===== src/rtl/ap_ctrl_hs_driver.sv =====
// Initiator side of the ap_ctrl_hs block-level handshake: launches NUM_TRANS starts,
// drains the dones, and raises finish. Optional protocol checker: AP_CTRL_PROTOCOL_CHECK_EN.
module ap_ctrl_hs_driver #(
    parameter int unsigned NUM_TRANS = 16,
    parameter int unsigned CNT_W     = 32,
    parameter int unsigned TIMEOUT   = 1024
) (
    input  logic             clock,
    input  logic             reset,
    input  logic             enable,
    input  logic             hold_continue,
    output logic             ap_start,
    input  logic             ap_ready,
    input  logic             ap_done,
    input  logic             ap_idle,
    output logic             ap_continue,
    output logic [CNT_W-1:0] start_count,
    output logic [CNT_W-1:0] done_count,
    output logic [CNT_W-1:0] run_cycles,
    output logic             finish,
    output logic             timeout_err,
    output logic             protocol_err
);

    localparam int unsigned TMR_W = $clog2(TIMEOUT + 1);

    typedef enum logic [1:0] {IDLE, LAUNCH, DRAIN, FINISH} state_t;

    state_t           state;
    state_t           state_nxt;
    logic [TMR_W-1:0] idle_timer;
    logic             in_run;
    logic             run_begin;
    logic             start_hs;
    logic             done_acc;
    logic             done_hs;
    logic             last_start;
    logic             all_done;
    logic             timed_out;

    // Handshake decode and transition conditions
    always_comb begin
        in_run     = (state == LAUNCH) || (state == DRAIN);
        run_begin  = (state == IDLE) && enable;
        start_hs   = ap_start && ap_ready;
        done_acc   = ap_done && ap_continue;
        done_hs    = done_acc && in_run;
        last_start = start_hs && (start_count == CNT_W'(NUM_TRANS - 1));
        all_done   = (done_count == CNT_W'(NUM_TRANS)) && ap_idle;
        timed_out  = !done_hs && (idle_timer == TMR_W'(TIMEOUT - 1));
    end

    always_ff @(posedge clock or posedge reset) begin
        if (reset) state <= IDLE;
        else       state <= state_nxt;
    end

    always_comb begin
        state_nxt = state;
        case (state)
            IDLE:    if (enable)                 state_nxt = LAUNCH;
            LAUNCH:  if (last_start)             state_nxt = DRAIN;
            DRAIN:   if (all_done || timed_out)  state_nxt = FINISH;
            FINISH:  if (!enable)                state_nxt = IDLE;
            default:                             state_nxt = IDLE;
        endcase
    end

    // ap_start/finish decode straight from the state register; ap_continue is combinational
    always_comb begin
        ap_start    = (state == LAUNCH);
        finish      = (state == FINISH);
        ap_continue = (state != IDLE) && !hold_continue;
    end

    // Run counters saturate and hold their value until the next run begins
    always_ff @(posedge clock or posedge reset) begin
        if (reset) begin
            start_count <= '0;
            done_count  <= '0;
            run_cycles  <= '0;
            timeout_err <= 1'b0;
        end else if (run_begin) begin
            start_count <= '0;
            done_count  <= '0;
            run_cycles  <= '0;
            timeout_err <= 1'b0;
        end else begin
            if (start_hs && (start_count != '1)) start_count <= start_count + CNT_W'(1);
            if (done_hs && (done_count != '1))   done_count  <= done_count + CNT_W'(1);
            if (in_run && (run_cycles != '1))    run_cycles  <= run_cycles + CNT_W'(1);
            if ((state == DRAIN) && !all_done && timed_out) timeout_err <= 1'b1;
        end
    end

    // Cycles since DRAIN entry or the last accepted done
    always_ff @(posedge clock or posedge reset) begin
        if (reset)                               idle_timer <= '0;
        else if ((state != DRAIN) || done_hs)    idle_timer <= '0;
        else                                     idle_timer <= idle_timer + TMR_W'(1);
    end

`ifdef AP_CTRL_PROTOCOL_CHECK_EN
    logic viol_orphan_done;
    logic viol_ready;
    logic viol_idle_done;

    always_comb begin
        viol_orphan_done = done_acc && (done_count == start_count);
        viol_ready       = ap_ready && !ap_start;
        viol_idle_done   = ap_done && (state == IDLE);
    end

    // A violation on the run-begin edge wins over the clear
    always_ff @(posedge clock or posedge reset) begin
        if (reset)                                             protocol_err <= 1'b0;
        else if (viol_orphan_done || viol_ready || viol_idle_done) protocol_err <= 1'b1;
        else if (run_begin)                                    protocol_err <= 1'b0;
    end

`ifndef SYNTHESIS
    longint unsigned cycle_num;

    always_ff @(posedge clock or posedge reset) begin
        if (reset) begin
            cycle_num <= 64'd0;
        end else begin
            cycle_num <= cycle_num + 64'd1;
            if (viol_orphan_done) $error("ap_ctrl_hs: done with nothing outstanding at cycle %0d", cycle_num);
            if (viol_ready)       $error("ap_ctrl_hs: ap_ready without ap_start at cycle %0d", cycle_num);
            if (viol_idle_done)   $error("ap_ctrl_hs: ap_done while idle at cycle %0d", cycle_num);
        end
    end
`endif
`else
    assign protocol_err = 1'b0;
`endif

endmodule


===== config.mk =====
export PLATFORM = ihp-sg13g2
export DESIGN_NAME = ap_ctrl_hs_driver
export DESIGN_NICKNAME = d
export VERILOG_FILES = /design/src/rtl/ap_ctrl_hs_driver.sv
export SDC_FILE = /design/constraint.sdc
export NUM_CORES = 1
export LEC_CHECK = 0
export CORE_MARGIN = 20
export CORE_UTILIZATION = 25
export DETAILED_ROUTE_END_ITERATION = 10
export DONT_BUFFER_PORTS = 1
export REMOVE_ABC_BUFFERS = 1
export SYNTH_ARGS = -nofsm -noshare
export SYNTH_HDL_FRONTEND = slang
export SYNTH_SLANG_ARGS = --single-unit

===== constraint.sdc =====
create_clock -name clock -period 3.97 [get_ports clock]
set_input_delay 0.9925 -clock clock [delete_from_list [all_inputs] [get_ports clock]]
set_output_delay 0.9925 -clock clock [all_outputs]
set_load 0.005 [all_outputs]

# == Yosys cells after proc, flatten, opt, wreduce, memory -nomap -nowiden ==
# Index checks and enable logic that the tools add are counted.
# word_totals
regBits,110
inputBits,7
out_inout_bits,101
elab_cells,64
# op_classes
add_sub_neg,4
eq_ne,14
n_mux,14
n_reduce_logical,26
# ops
operator,n
32-bit 2-to-1 mux,6
"32-bit by 1-bit adder with 32-bit output, second input constant",3
"32-bit inequality test, second input constant",3
"32-bit by 4-bit == test with 1-bit output, second input constant",1
"32-bit by 5-bit == test with 1-bit output, second input constant",1
1-bit logical AND,13
"11-bit by 1-bit adder with 11-bit output, second input constant",1
"11-bit by 10-bit == test with 1-bit output, second input constant",1
11-bit 2-to-1 mux,1
2-bit nonzero test,5
2-bit 2-to-1 mux,4
2-bit one-hot mux with 4 select lines,1
"2-bit inequality test, second input constant",3
"2-bit == test, second input constant",2
"2-bit by 1-bit inequality test with 1-bit output, second input constant",2
4-bit AND reduction,1
1-bit zero test,3
1-bit logical OR,3
"2-bit by 1-bit == test with 1-bit output, second input constant",1
2-bit zero test,1
1-bit 2-to-1 mux,2

# == Logic depth before layout (Yosys ltp) ==
# Gate-level depths: netlist of the first run.
# logic_depth
word_depth,9
mapped_depth,8
mapped_depth_nobuf,5

# == Worst setup path before layout of the first run ==
# No wires, ideal clock.
# synth_path
path_type,input to output
start,in hold_continue
end,out ap_continue
arrival_time_ns,1.052
required_ns,2.978
slack_ns,1.926
stages,1
path_buffers,0
cell_sequence,nor2_1
# synth_between
elab_chain_cells,2
# synth_lines
element,line,text
"start, declared",11,"input logic hold_continue,"
1-bit zero test,73,ap_continue = (state != IDLE) && !hold_continue;
1-bit logical AND,73,
"end, declared",16,"output logic ap_continue,"
# Every way passes these cells.

# == Worst setup path in the final report of the first run ==
# layout_path
start,in hold_continue
end,reg done_count[23]
# layout_between
elab_chain_cells,6
# layout_lines
element,line,text
1-bit zero test,73,
1-bit logical AND,73,
1-bit logical AND,46,done_acc = ap_done && ap_continue;
1-bit logical AND,47,done_hs = done_acc && in_run;
1-bit logical AND,90,if (done_hs && (done_count != '1)) done_count <= done_count + CNT_W'(1);
2-bit nonzero test (no source line),n/a,
"end signal, assigned",90,
"end, declared",18,"output logic [CNT_W-1:0] done_count,"
# Every way passes these cells.
# A chain may end at the register's enable or synchronous reset.

==> reports/qor.yml, run 1 <==
cells_and_area:
  most_common_cell_after_layout_fill_and_taps_aside: "dfrbpq_1"
  post-route-util_pct: 26.9
  layout.cells.most_common_list: "110 x dfrbpq_1, 69 x nor2_1, 55 x a21oi_1, 52 x buf_1, 51 x o21ai_1"
  final_net_count: 763
  seqCellArea_um2: 5390
  fillCellCount: 3063
  syn2layout_area_growth_pct: 5.78
  fraction_of_layout_cells_with_a_size_suffix_above_1_pct: 3.57
  multi_input_comb_area_um2: 5530
  antenna-diode-count: 0
yosys:
  ys_seq_elements: 110
  synth_mux_area_share_pct: 3.45
  synth_sequential_area_ratio_pct: 46.5
  post_synth_xor_area_fraction_pct: 2.13
  synth_top_flop_cell: "dfrbpq_1"
  largest_family_of_logic_cells_by_synthesized_area: "simple AND/OR/NAND/NOR gates"
  syn-mean-instance-area_um2: 15.8
  ys_types: 34
  synth_cells: 735
  synthSimpleGateAreaFrac_pct: 32.5
  synth_compound_area_share_pct: 9.68
  syn-cell-area_um2: 11600
  ys_warn_count: 1
placement:
  place.detailed.hpwl_um: 19800
  pre_cts_slack_ps: 1540
  gp_routability_congestion: 0.509
  numPortBuffers: 0
pwr:
  ir_worst_vdd_mv: 3.40
  power_density_nw_per_um2: 242
  power_leakage_nw: 2130
run:
  max_cap_viol_count: 0
die:
  number_of_well_tap_cells_placed: 0
  fp.dieW_um: 255
  core.rowCount: 56
  die_extent_in_y_um: 255
  floorplan.initialDensity_pct: 25.4
  pin_count: 108
  floorplan.core_area_um2: 45500
  die_area_um2: 65200
sta:
  timing.final.max_slew_violations: 0
  hold-worst-slack_ps: 314
  rsz_0062_raised_after_global_routing: "false"
  timing.final.crit_share_pct: 53.8
  final-hold-violation-count: 0
  setup_viol: 0
  max_freq_mhz: 468
  finalClockSkew_ps: 14.7
  totalNegativeSetupSlack_ps: 0
  fanout_violations: 1
  min_period_ps: 2140
  timing.final.ws_setup_ps: 1830
  worstMarginPinSlew_ps: 603
  slew_headroom_pct: 75.9
clock_tree:
  numClockSinks: 110
  max_clock_buf_depth: 2
  ctsHtreeMaxLevel: 4
  setup_fix_bufs_post_cts: 0
  worst_skew_pair.late_latency_ps: 310
  tritoncts: "done"
  ctsHoldBuffers: 0
  clock_pin_slew_worst_setup_and_hold_paths_ps: 30
  ctsResizeCount: 0
  clock-root-buffer: "buf_8"
  cts_inserted_buffers: 17
routing:
  finalWirelength_um: 25300
  drt_drc_violations_left: 0
  detailedRoute.firstPassIterationCount: 4
  initialDrtViolationCount: 212
  vias_per_cell: 7.06
  average_wire_per_standard_cell_um: 33.4
  ant_nets: 0
  vias: 5338
global_routing:
  largest_net_degree_at_the_start_of_global_routing: 17
  grt_first_pass_wirelength_um: 38800
  antenna_found_initial: 0
  grtUsageTotal_pct: 5.20
  globalRouteOverflowTotal: 0
  number_of_global_route_vias_before_repair: 5289
critical_path:
  worst_setup_path_end_kind: "flop"
  setup.worst_path.start_class: "input pin"
  crit_path_top_delay_cell: "nand4_1"
  cpLargestDelayFamily: "simple AND/OR/NAND/NOR gates"
  cp_max_fo: 8
  slowest_delay_ps: 360
  timing_worst_setup_path_type: "in -> reg"
  cp_data_required_time_ps: 4140
  timing.critical_path.buf_inv: 1
  data_arrival_critical_path_ps: 2310
  critical_path.cell_chain: "nand2b_1 > nor4_2 > nand4_1 > buf_1 > or3_1 > a21oi_1"
min_path:
  timing.hold.worst.class: "reg -> reg"
outcome:
  violated_checks: "max-fanout violations"
  run_status: "finished, violations left"
[final cells by class]
class / instances / share of cell area (%)
multi-input combinational: 540 / 45.2
sequential: 110 / 44.0
clock buffer: 17 / 6.12
timing repair buffer: 52 / 3.08
inverter: 34 / 1.51
clock inverter: 2 / 0.0888
tie: 1 / 0.0592
[logic make-up (layout without fill, tap and decap cells)]
| kind of cell | Yosys count | count (layout) |
|---|---|---|
| other | 1 | 1 |
| AO/OA/AOI/OAI | 118 | 118 |
| multiplexers | 22 | 22 |
| XOR/XNOR | 17 | 17 |
| flip-flops | 110 | 110 |
| buffers and inverters | 84 | 105 |
| AND/OR/NAND/NOR | 383 | 383 |
[stage by stage]
stage          std cells  total power (W)  cell area, um^2
6_report             756          0.00297            12300
2_1_floorplan        685          0.00195            11100
5_1_grt              756          0.00308            12300
3_5_place_dp         737          0.00205            11500
4_1_cts              756          0.00299            12300
3_3_place_gp         737          0.00204            11500
[layer usage]
layer,track usage [%],up-vias,wire [um]
Metal2,12.9,2501,13500
Metal5,0,-,0
Metal4,0.0200,0,411
Metal1,-,2748,-
Metal3,8.38,89,11300
[path summary, 6_finish.rpt]
path | from | end | slack [ps] | depth (start not counted)
setup / recovery | hold_continue | done_count[23]$_DFFE_PP0P_ | 1830 | 6
setup reg to reg | state[1]$_DFFE_PP0P_ | run_cycles[29]$_DFFE_PP0P_ | 2070 | 7
min in group asynchronous | reset | start_count[20]$_DFFE_PP0P_ | 1120 | 2
hold reg to reg | idle_timer[0]$_DFF_PP0_ | idle_timer[0]$_DFF_PP0_ | 310 | 1
max in group asynchronous | reset | start_count[4]$_DFFE_PP0P_ | 2180 | 4
hold / removal | idle_timer[0]$_DFF_PP0_ | idle_timer[0]$_DFF_PP0_ | 310 | 1
[synthesized netlist by cell type, types with 22 or more instances]
cell	instances	area, um^2
a21oi_1	55	499
and2_1	29	263
buf_1	31	225
dfrbpq_1	110	5390
inv_1	34	185
mux2_1	22	399
nand2_1	49	356
nand3_1	40	363
nand4_1	36	392
nor2_1	69	501
nor3_1	33	299
nor4_1	26	283
o21ai_1	51	463
or3_1	34	432
[registers in the layout (all words and copies together) (netlist names)]
register / count
idle_timer: 11
start_count: 32
state: 2
done_count: 32
timeout_err: 1
run_cycles: 32
[where the power goes]
group / total (W) / internal (W) / switching, W
logic: 0.000215 / 0.000101 / 0.000114
clock network: 0.000935 / 0.000605 / 0.000328
registers: 0.00182 / 0.00167 / 0.000150
(Power assumes the default switching activity.)
==> run 2, diff against run 1 <==
ABC_AREA = 1   (was default)
clock period = 1.8 ns   (was 3.97 ns; I/O delays follow)
==> reports/qor.yml, run 2 <==
cells_and_area:
  biggestRegsByFlops: "done_count x32, run_cycles x32, start_count x32"  # unchanged
  syn2layout_area_growth_pct: 38.7  # was 5.78%
  finish.cell_count_without_fillers: 1124  # was 756
  antenna-diode-count: 0  # unchanged
  layout.cells.most_common_list: "263 x buf_1, 111 x inv_1, 108 x dfrbpq_1, 78 x nand2_1"  # was 110 x dfrbpq_1, 69 x nor2_1, 55 x a21oi_1, 52 x buf_1, 51 x o21ai_1
  final_net_count: 1131  # was 763
  fraction_of_layout_cells_with_a_size_suffix_above_1_pct: 22.2  # was 3.57%
  final_area_um2: 15400  # was 12300 um^2
  most_common_cell_after_layout_fill_and_taps_aside: "buf_1"  # was dfrbpq_1
pwr:
  power_leakage_nw: 1860  # was 2130 nW
  power_density_nw_per_um2: 527  # was 242 nW/um^2
  ir_worst_vdd_mv: 10.3  # was 3.40 mV
  total_power_w: 0.00814  # was 0.00297 W
placement:
  pre_cts_slack_ps: -389  # was 1540 ps
  postPlaceCellArea_um2: 12600  # was 11500 um^2
  place.detailed.hpwl_um: 21000  # was 19800 um
  placedCellCount: 984  # was 737
  numPortBuffers: 0  # unchanged
  gp_routability_congestion: 0.499  # was 0.509
critical_path:
  worst_setup_path_end_kind: "flop"  # unchanged
  cpLargestDelayFamily: "simple AND/OR/NAND/NOR gates"  # unchanged
  instance_count_on_the_critical_path: 16  # was 6
  cp_data_required_time_ps: 1990  # was 4140 ps
  critical_path.cell_chain: "nand3_1 > nor3_2 > nand4_1 > nor3_2 > nand4_1 > nor3_2 > nand4_1 > buf_2 > nor3_2 > nand4_1 > nand2_2 > nand2_2 > buf_1 > buf_8 > nand3_1 > nand2_1"  # was nand2b_1 > nor4_2 > nand4_1 > buf_1 > or3_1 > a21oi_1
  r2r_slack_ps: -460  # was 2070 ps
  crit_path_top_delay_cell: "nand4_1"  # unchanged
  timing_worst_setup_path_type: "reg -> reg"  # was in -> reg
  setup.worst_path.start_class: "flop"  # was input pin
  timing.reg2reg.worst_path_depth: 16  # was 7
  data_arrival_critical_path_ps: 2450  # was 2310 ps
  timing.critical_path.buf_inv: 3  # was 1
  slowest_delay_ps: 200  # was 360 ps
  cp_max_fo: 7  # was 8
routing:
  initialDrtViolationCount: 295  # was 212
  vias_per_cell: 5.70  # was 7.06
  average_wire_per_standard_cell_um: 26.2  # was 33.4 um
  ant_nets: 0  # unchanged
  finalWirelength_um: 29500  # was 25300 um
  vias: 6407  # was 5338
  detailedRoute.firstPassIterationCount: 4  # unchanged
  drt_drc_violations_left: 0  # unchanged
clock_tree:
  clock_pin_slew_worst_setup_and_hold_paths_ps: 30  # about the same
  ctsHtreeMaxLevel: 4  # unchanged
  worst_skew_pair.late_latency_ps: 310  # about the same
  max_clock_buf_depth: 2  # unchanged
  numClockSinks: 110  # unchanged
  clock-root-buffer: "buf_8"  # unchanged
  tritoncts: "done"  # unchanged
  cts_inserted_buffers: 17  # unchanged
global_routing:
  largest_net_degree_at_the_start_of_global_routing: 17  # unchanged
  globalRouteOverflowTotal: 0  # unchanged
  number_of_global_route_vias_before_repair: 6277  # was 5289
  grt_first_pass_wirelength_um: 43500  # was 38800 um
  antenna_found_initial: 0  # unchanged
  grtUsageTotal_pct: 6.08  # was 5.20%
die:
  pin_count: 108  # unchanged
  die_area_um2: 63000  # was 65200 um^2
  fp.dieW_um: 251  # was 255 um
  floorplan.core_area_um2: 43800  # was 45500 um^2
  core.rowCount: 55  # was 56
  number_of_well_tap_cells_placed: 0  # unchanged
  floorplan.initialDensity_pct: 25.4  # about the same
  die_extent_in_y_um: 251  # was 255 um
sta:
  fanout_violations: 1  # unchanged
  timing.final.ws_setup_ps: -465  # was 1830 ps
  max_freq_mhz: 442
  rsz_0062_raised_after_global_routing: "true"  # was false
  timing.final.max_slew_violations: 0  # unchanged
  finalClockSkew_ps: 16.6  # was 14.7 ps
  final-hold-violation-count: 0  # unchanged
  min_period_ps: 2260
  worstMarginPinSlew_ps: 315  # was 603 ps
  totalNegativeSetupSlack_ps: -34270  # was 0 ps
  slew_headroom_pct: 87.4  # was 75.9%
  timing.final.crit_share_pct: 126
  setup_viol: 96  # was 0
yosys:
  ys_warn_count: 1  # unchanged
  synth_top_cell_area_share_pct: 48.4  # was 46.5%
  synth_top_flop_cell: "dfrbpq_1"  # unchanged
  ys_seq_elements: 110  # unchanged
  synth_area_leaders: "dfrbpq_1 48%, nand2_1 9.1%, a21oi_1 6.0%, nor2_1 6.0%, o21ai_1 5.9%"  # was dfrbpq_1 47%, nor2_1 4.3%, a21oi_1 4.3%, o21ai_1 4.0%, or3_1 3.7%
  synth_most_common_cell: "nand2_1"  # was dfrbpq_1
  synth_sequential_area_ratio_pct: 48.4  # was 46.5%
  ys_types: 25  # was 34
  synth_common_cells: "139 x nand2_1, 121 x inv_1, 110 x dfrbpq_1"  # was 110 x dfrbpq_1, 69 x nor2_1, 55 x a21oi_1
  synth_cells: 808  # was 735
  syn-mean-instance-area_um2: 13.8  # was 15.8 um^2
  syn-cell-area_um2: 11100  # was 11600 um^2
  post-synth-top-area-cell: "dfrbpq_1"  # unchanged
outcome:
  run_status: "finished, violations left"  # unchanged
  violated_checks: "max-fanout violations, negative setup slack"  # was max-fanout violations
run:
  max_cap_viol_count: 0  # unchanged
min_path:
  timing.hold.worst.class: "reg -> reg"  # unchanged
  cell_depth_of_the_worst_min_delay_path: 1  # unchanged
[run 2: cell count changes in the layout (fill, tap and decap cells not counted), moves of 28 or more]
cell | before | now
inv_1 | 36 | 111
buf_1 | 52 | 263
nand2_2 | 1 | 69
a21oi_2 | 0 | 28
or3_1 | 34 | 0
nand2_1 | 49 | 78
buf_8 | 1 | 31
[run 2: where the power goes]
part / internal, W / switching (W) / total [W]
Combinational: 0.00123 / 0.00125 / 0.00248
Sequential: 0.00354 / 0.0000717 / 0.00361
Clock: 0.00133 / 0.000713 / 0.00205
[run 2: layer usage]
layer	global-route usage (%)	wire length [um]
Metal3	8.93	11600
Metal5	0	12
Metal4	0.564	1580
Metal2	15.6	16300
[run 2: kinds of logic after synthesis]
logic type	Yosys count	share of synthesized area, %
DFF	110	48.4
AOI/OAI and AO/OA	147	12.0
other	1	0.0652
buffers and inverters	157	8.93
xor gates and xnor gates	9	1.17
and+or+nand+nor	384	29.5
[run 2: path summary, 6_finish.rpt]
check,from,to
setup / recovery,start_count[2]$_DFFE_PP0P_,start_count[17]$_DFFE_PP0P_
hold / removal,idle_timer[0]$_DFF_PP0_,idle_timer[0]$_DFF_PP0_
setup reg to reg,start_count[2]$_DFFE_PP0P_,start_count[17]$_DFFE_PP0P_
hold reg to reg,idle_timer[0]$_DFF_PP0_,idle_timer[0]$_DFF_PP0_
max in group asynchronous,reset,start_count[18]$_DFFE_PP0P_
min in group asynchronous,reset,start_count[21]$_DFFE_PP0P_
[run 2: layout make-up]
class / count / area, um^2
tie cells: 1 / 7.26
fillers: 2848 / 28400
clock buffers: 17 / 749
repair buffers: 327 / 3260
inverters: 127 / 784
flip-flops and latches: 110 / 5390
clock inverters: 2 / 10.9
multi-input cells: 540 / 5240
[run 2: repair_timing]
| item | 4_1_cts | 5_1_grt |
|---|---|---|
| endpoints found under the setup margin | 96 | 99 |
| gates resized for setup | 118 | 103 |
| hold buffers | 0 | 0 |
| pin swaps | 43 | 58 |
| setup buffers | 111 | 39 |
[run 2: through the flow]
step                      util, %  hold WS (ps)
after global placement       28.7           256
after CTS                    33.9           271
after floorplan                 -           246
after detailed placement     28.7           260
final                        35.3           270
after global routing         35.3           276
==> run 3, diff against run 2 <==
CORE_MARGIN = 24   (was 20)
CTS_CLUSTER_DIAMETER = 60   (was default)
==> reports/qor.yml, run 3 (same netlist as run 2, synthesis figures left out) <==
routing:
  drt_drc_violations_left: 0  # unchanged
  vias_per_cell: 5.89  # was 5.70
  initialDrtViolationCount: 363  # was 295
  wl_metal4_um: 1350  # was 1580 um
  top_layer_used: "Metal4"  # was Metal5
  vias: 6470  # was 6407
  route.metal3.wl_um: 11900  # was 11600 um
  average_wire_per_standard_cell_um: 27.0  # was 26.2 um
  detailedRoute.firstPassIterationCount: 4  # unchanged
  metal2Wirelength_um: 16500  # was 16300 um
  finalWirelength_um: 29700  # was 29500 um
  ant_nets: 0  # unchanged
min_path:
  timing.hold.worst.class: "reg -> reg"  # unchanged
placement:
  placedCellCount: 969  # was 984
  gp_routability_congestion: 0.481  # was 0.499
  place.detailed.hpwl_um: 21300  # was 21000 um
  numPortBuffers: 0  # unchanged
global_routing:
  number_of_global_route_vias_before_repair: 6091  # was 6277
  grt_first_pass_wirelength_um: 43400  # was 43500 um
  largest_net_degree_at_the_start_of_global_routing: 17  # unchanged
  antenna_found_initial: 0  # unchanged
  globalRouteOverflowTotal: 0  # unchanged
  grtUsageTotal_pct: 5.70  # was 6.08%
critical_path:
  cp_max_fo: 8  # was 7
  data_arrival_critical_path_ps: 2370  # was 2450 ps
  crit_path_top_delay_cell: "dfrbpq_2"  # was nand4_1
  timing_worst_setup_path_type: "reg -> reg"  # unchanged
  critical_path.cell_chain: "nand3_1 > nor3_2 > buf_1 > nand4_1 > nor3_2 > nand4_1 > nor3_2 > nand4_1 > nor3_2 > nand4_1 > nand2_2 > buf_8 > buf_16 > buf_8 > o21ai_1 > nor2_1"  # was nand3_1 > nor3_2 > nand4_1 > nor3_2 > nand4_1 > nor3_2 > nand4_1 > buf_2 > nor3_2 > nand4_1 > nand2_2 > nand2_2 > buf_1 > buf_8 > nand3_1 > nand2_1
  slowest_delay_ps: 190  # was 200 ps
  setup.worst_path.start_class: "flop"  # unchanged
  worst_setup_path_end_kind: "flop"  # unchanged
  cp_data_required_time_ps: 1980  # was 1990 ps
sta:
  slew_headroom_pct: 89.0  # was 87.4%
  fanout_violations: 1  # unchanged
  final-hold-violation-count: 0  # unchanged
  max_freq_mhz: 457  # was 442 MHz
  finalClockSkew_ps: 6.36  # was 16.6 ps
  rsz_0062_raised_after_global_routing: "true"  # unchanged
  timing.final.crit_share_pct: 122  # was 126%
  min_period_ps: 2190  # was 2260 ps
  setup_viol: 96  # unchanged
  worstMarginPinSlew_ps: 277  # was 315 ps
  timing.final.ws_setup_ps: -388  # was -465 ps
  timing.final.max_slew_violations: 0  # unchanged
clock_tree:
  numClockSinks: 110  # unchanged
  worst_skew_pair.late_latency_ps: 300  # was 310 ps
  clock-root-buffer: "buf_8"  # unchanged
  ctsHoldBuffers: 0  # unchanged
  cts_inserted_buffers: 17  # unchanged
  max_clock_buf_depth: 2  # unchanged
  clock_pin_slew_worst_setup_and_hold_paths_ps: 30  # about the same
  ctsHtreeMaxLevel: 4  # unchanged
  tritoncts: "done"  # unchanged
pwr:
  power_density_nw_per_um2: 525  # was 527 nW/um^2
  ir_worst_vdd_mv: 21.7  # was 10.3 mV
  power_leakage_nw: 1880  # was 1860 nW
cells_and_area:
  fillCellCount: 2818  # was 2848
  multi_input_comb_area_um2: 5230  # was 5240 um^2
  finish.cell_count_without_fillers: 1099  # was 1124
  post-route-util_pct: 34.5  # was 35.3%
  syn2layout_area_growth_pct: 35.8  # was 38.7%
  most_common_cell_after_layout_fill_and_taps_aside: "buf_1"  # unchanged
  layout.cells.most_common_list: "248 x buf_1, 111 x inv_1, 107 x dfrbpq_1, 78 x nand2_1, 76 x nor2_1"  # was 263 x buf_1, 111 x inv_1, 108 x dfrbpq_1, 78 x nand2_1
  biggestRegsByFlops: "done_count x32, run_cycles x32, start_count x32"  # unchanged
  seqCellArea_um2: 5390  # about the same
  fraction_of_layout_cells_with_a_size_suffix_above_1_pct: 21.6  # was 22.2%
  antenna-diode-count: 0  # unchanged
  final_net_count: 1106  # was 1131
die:
  die_extent_in_y_um: 259  # was 251 um
  die_area_um2: 67100  # was 63000 um^2
  fp.dieW_um: 259  # was 251 um
  floorplan.core_area_um2: 43800  # unchanged
  core.rowCount: 55  # unchanged
  floorplan.initialDensity_pct: 25.4  # unchanged
  pin_count: 108  # unchanged
  number_of_well_tap_cells_placed: 0  # unchanged
outcome:
  violated_checks: "max-fanout violations, negative setup slack"  # unchanged
  run_status: "finished, violations left"  # unchanged
run:
  max_cap_viol_count: 0  # unchanged
-- run 3: path summary, 6_finish.rpt --
path | start | end | slack (ps) | cells after the start
worst max register to register | start_count[2]$_DFFE_PP0P_ | start_count[10]$_DFFE_PP0P_ | -390 | 16
max in group asynchronous | reset | start_count[30]$_DFFE_PP0P_ | 820 | 3
worst min register to register | idle_timer[0]$_DFF_PP0_ | idle_timer[0]$_DFF_PP0_ | 270 | 1
worst min-delay path | idle_timer[0]$_DFF_PP0_ | idle_timer[0]$_DFF_PP0_ | 270 | 1
worst max-delay path | start_count[2]$_DFFE_PP0P_ | start_count[10]$_DFFE_PP0P_ | -390 | 16
min in group asynchronous | reset | idle_timer[7]$_DFF_PP0_ | 420 | 1
-- run 3: timing repair --
action / 4_1_cts / 5_1_grt
setup buffers: 119 / 32
gates resized for setup: 109 / 93
setup endpoints to repair: 96 / 100
pin swaps: 43 / 58
-- run 3: routing by layer --
layer | vias up | global-route usage [%]
Metal5 | - | 0
Metal3 | 192 | 8.31
Metal4 | 0 | 0.242
Metal2 | 2980 | 15.0
Metal1 | 3298 | -
-- run 3: final cells by class --
cell class                 count  share of cell area [%]
timing repair buffer         302                    19.6
tie                            1                  0.0480
clock inverter                 2                  0.0720
multi-input combinational    540                    34.5
inverter                     127                    5.09
sequential                   110                    35.7
clock buffer                  17                    4.95
-- run 3: power by group --
part	internal (W)	switching, W
logic	0.00108	0.00119
clock network	0.00133	0.000721
registers	0.00354	0.0000724
total	0.00595	0.00199
-- run 3: critical path, delay by kind of cell, from the launching register on --
family / cells / cell delay, ps
AOI/OAI and AO/OA: 1 / 50
buffers and inverters: 4 / 360
DFF: 1 / 190
and+or+nand+nor: 11 / 1460
-- run 3: through the flow --
step	hold WS (ps)	worst slack, ps	TNS (ps)	total power (W)	cell area, um^2
6_report	265	-388	-31190	0.00794	15100
5_1_grt	275	-562	-46350	0.00826	15100
4_1_cts	279	-291	-20320	0.00771	14500
3_5_place_dp	270	-368	-24830	0.00523	12400
3_3_place_gp	263	-346	-20400	0.00521	12400
2_1_floorplan	246	-860	-129390	0.00440	10800
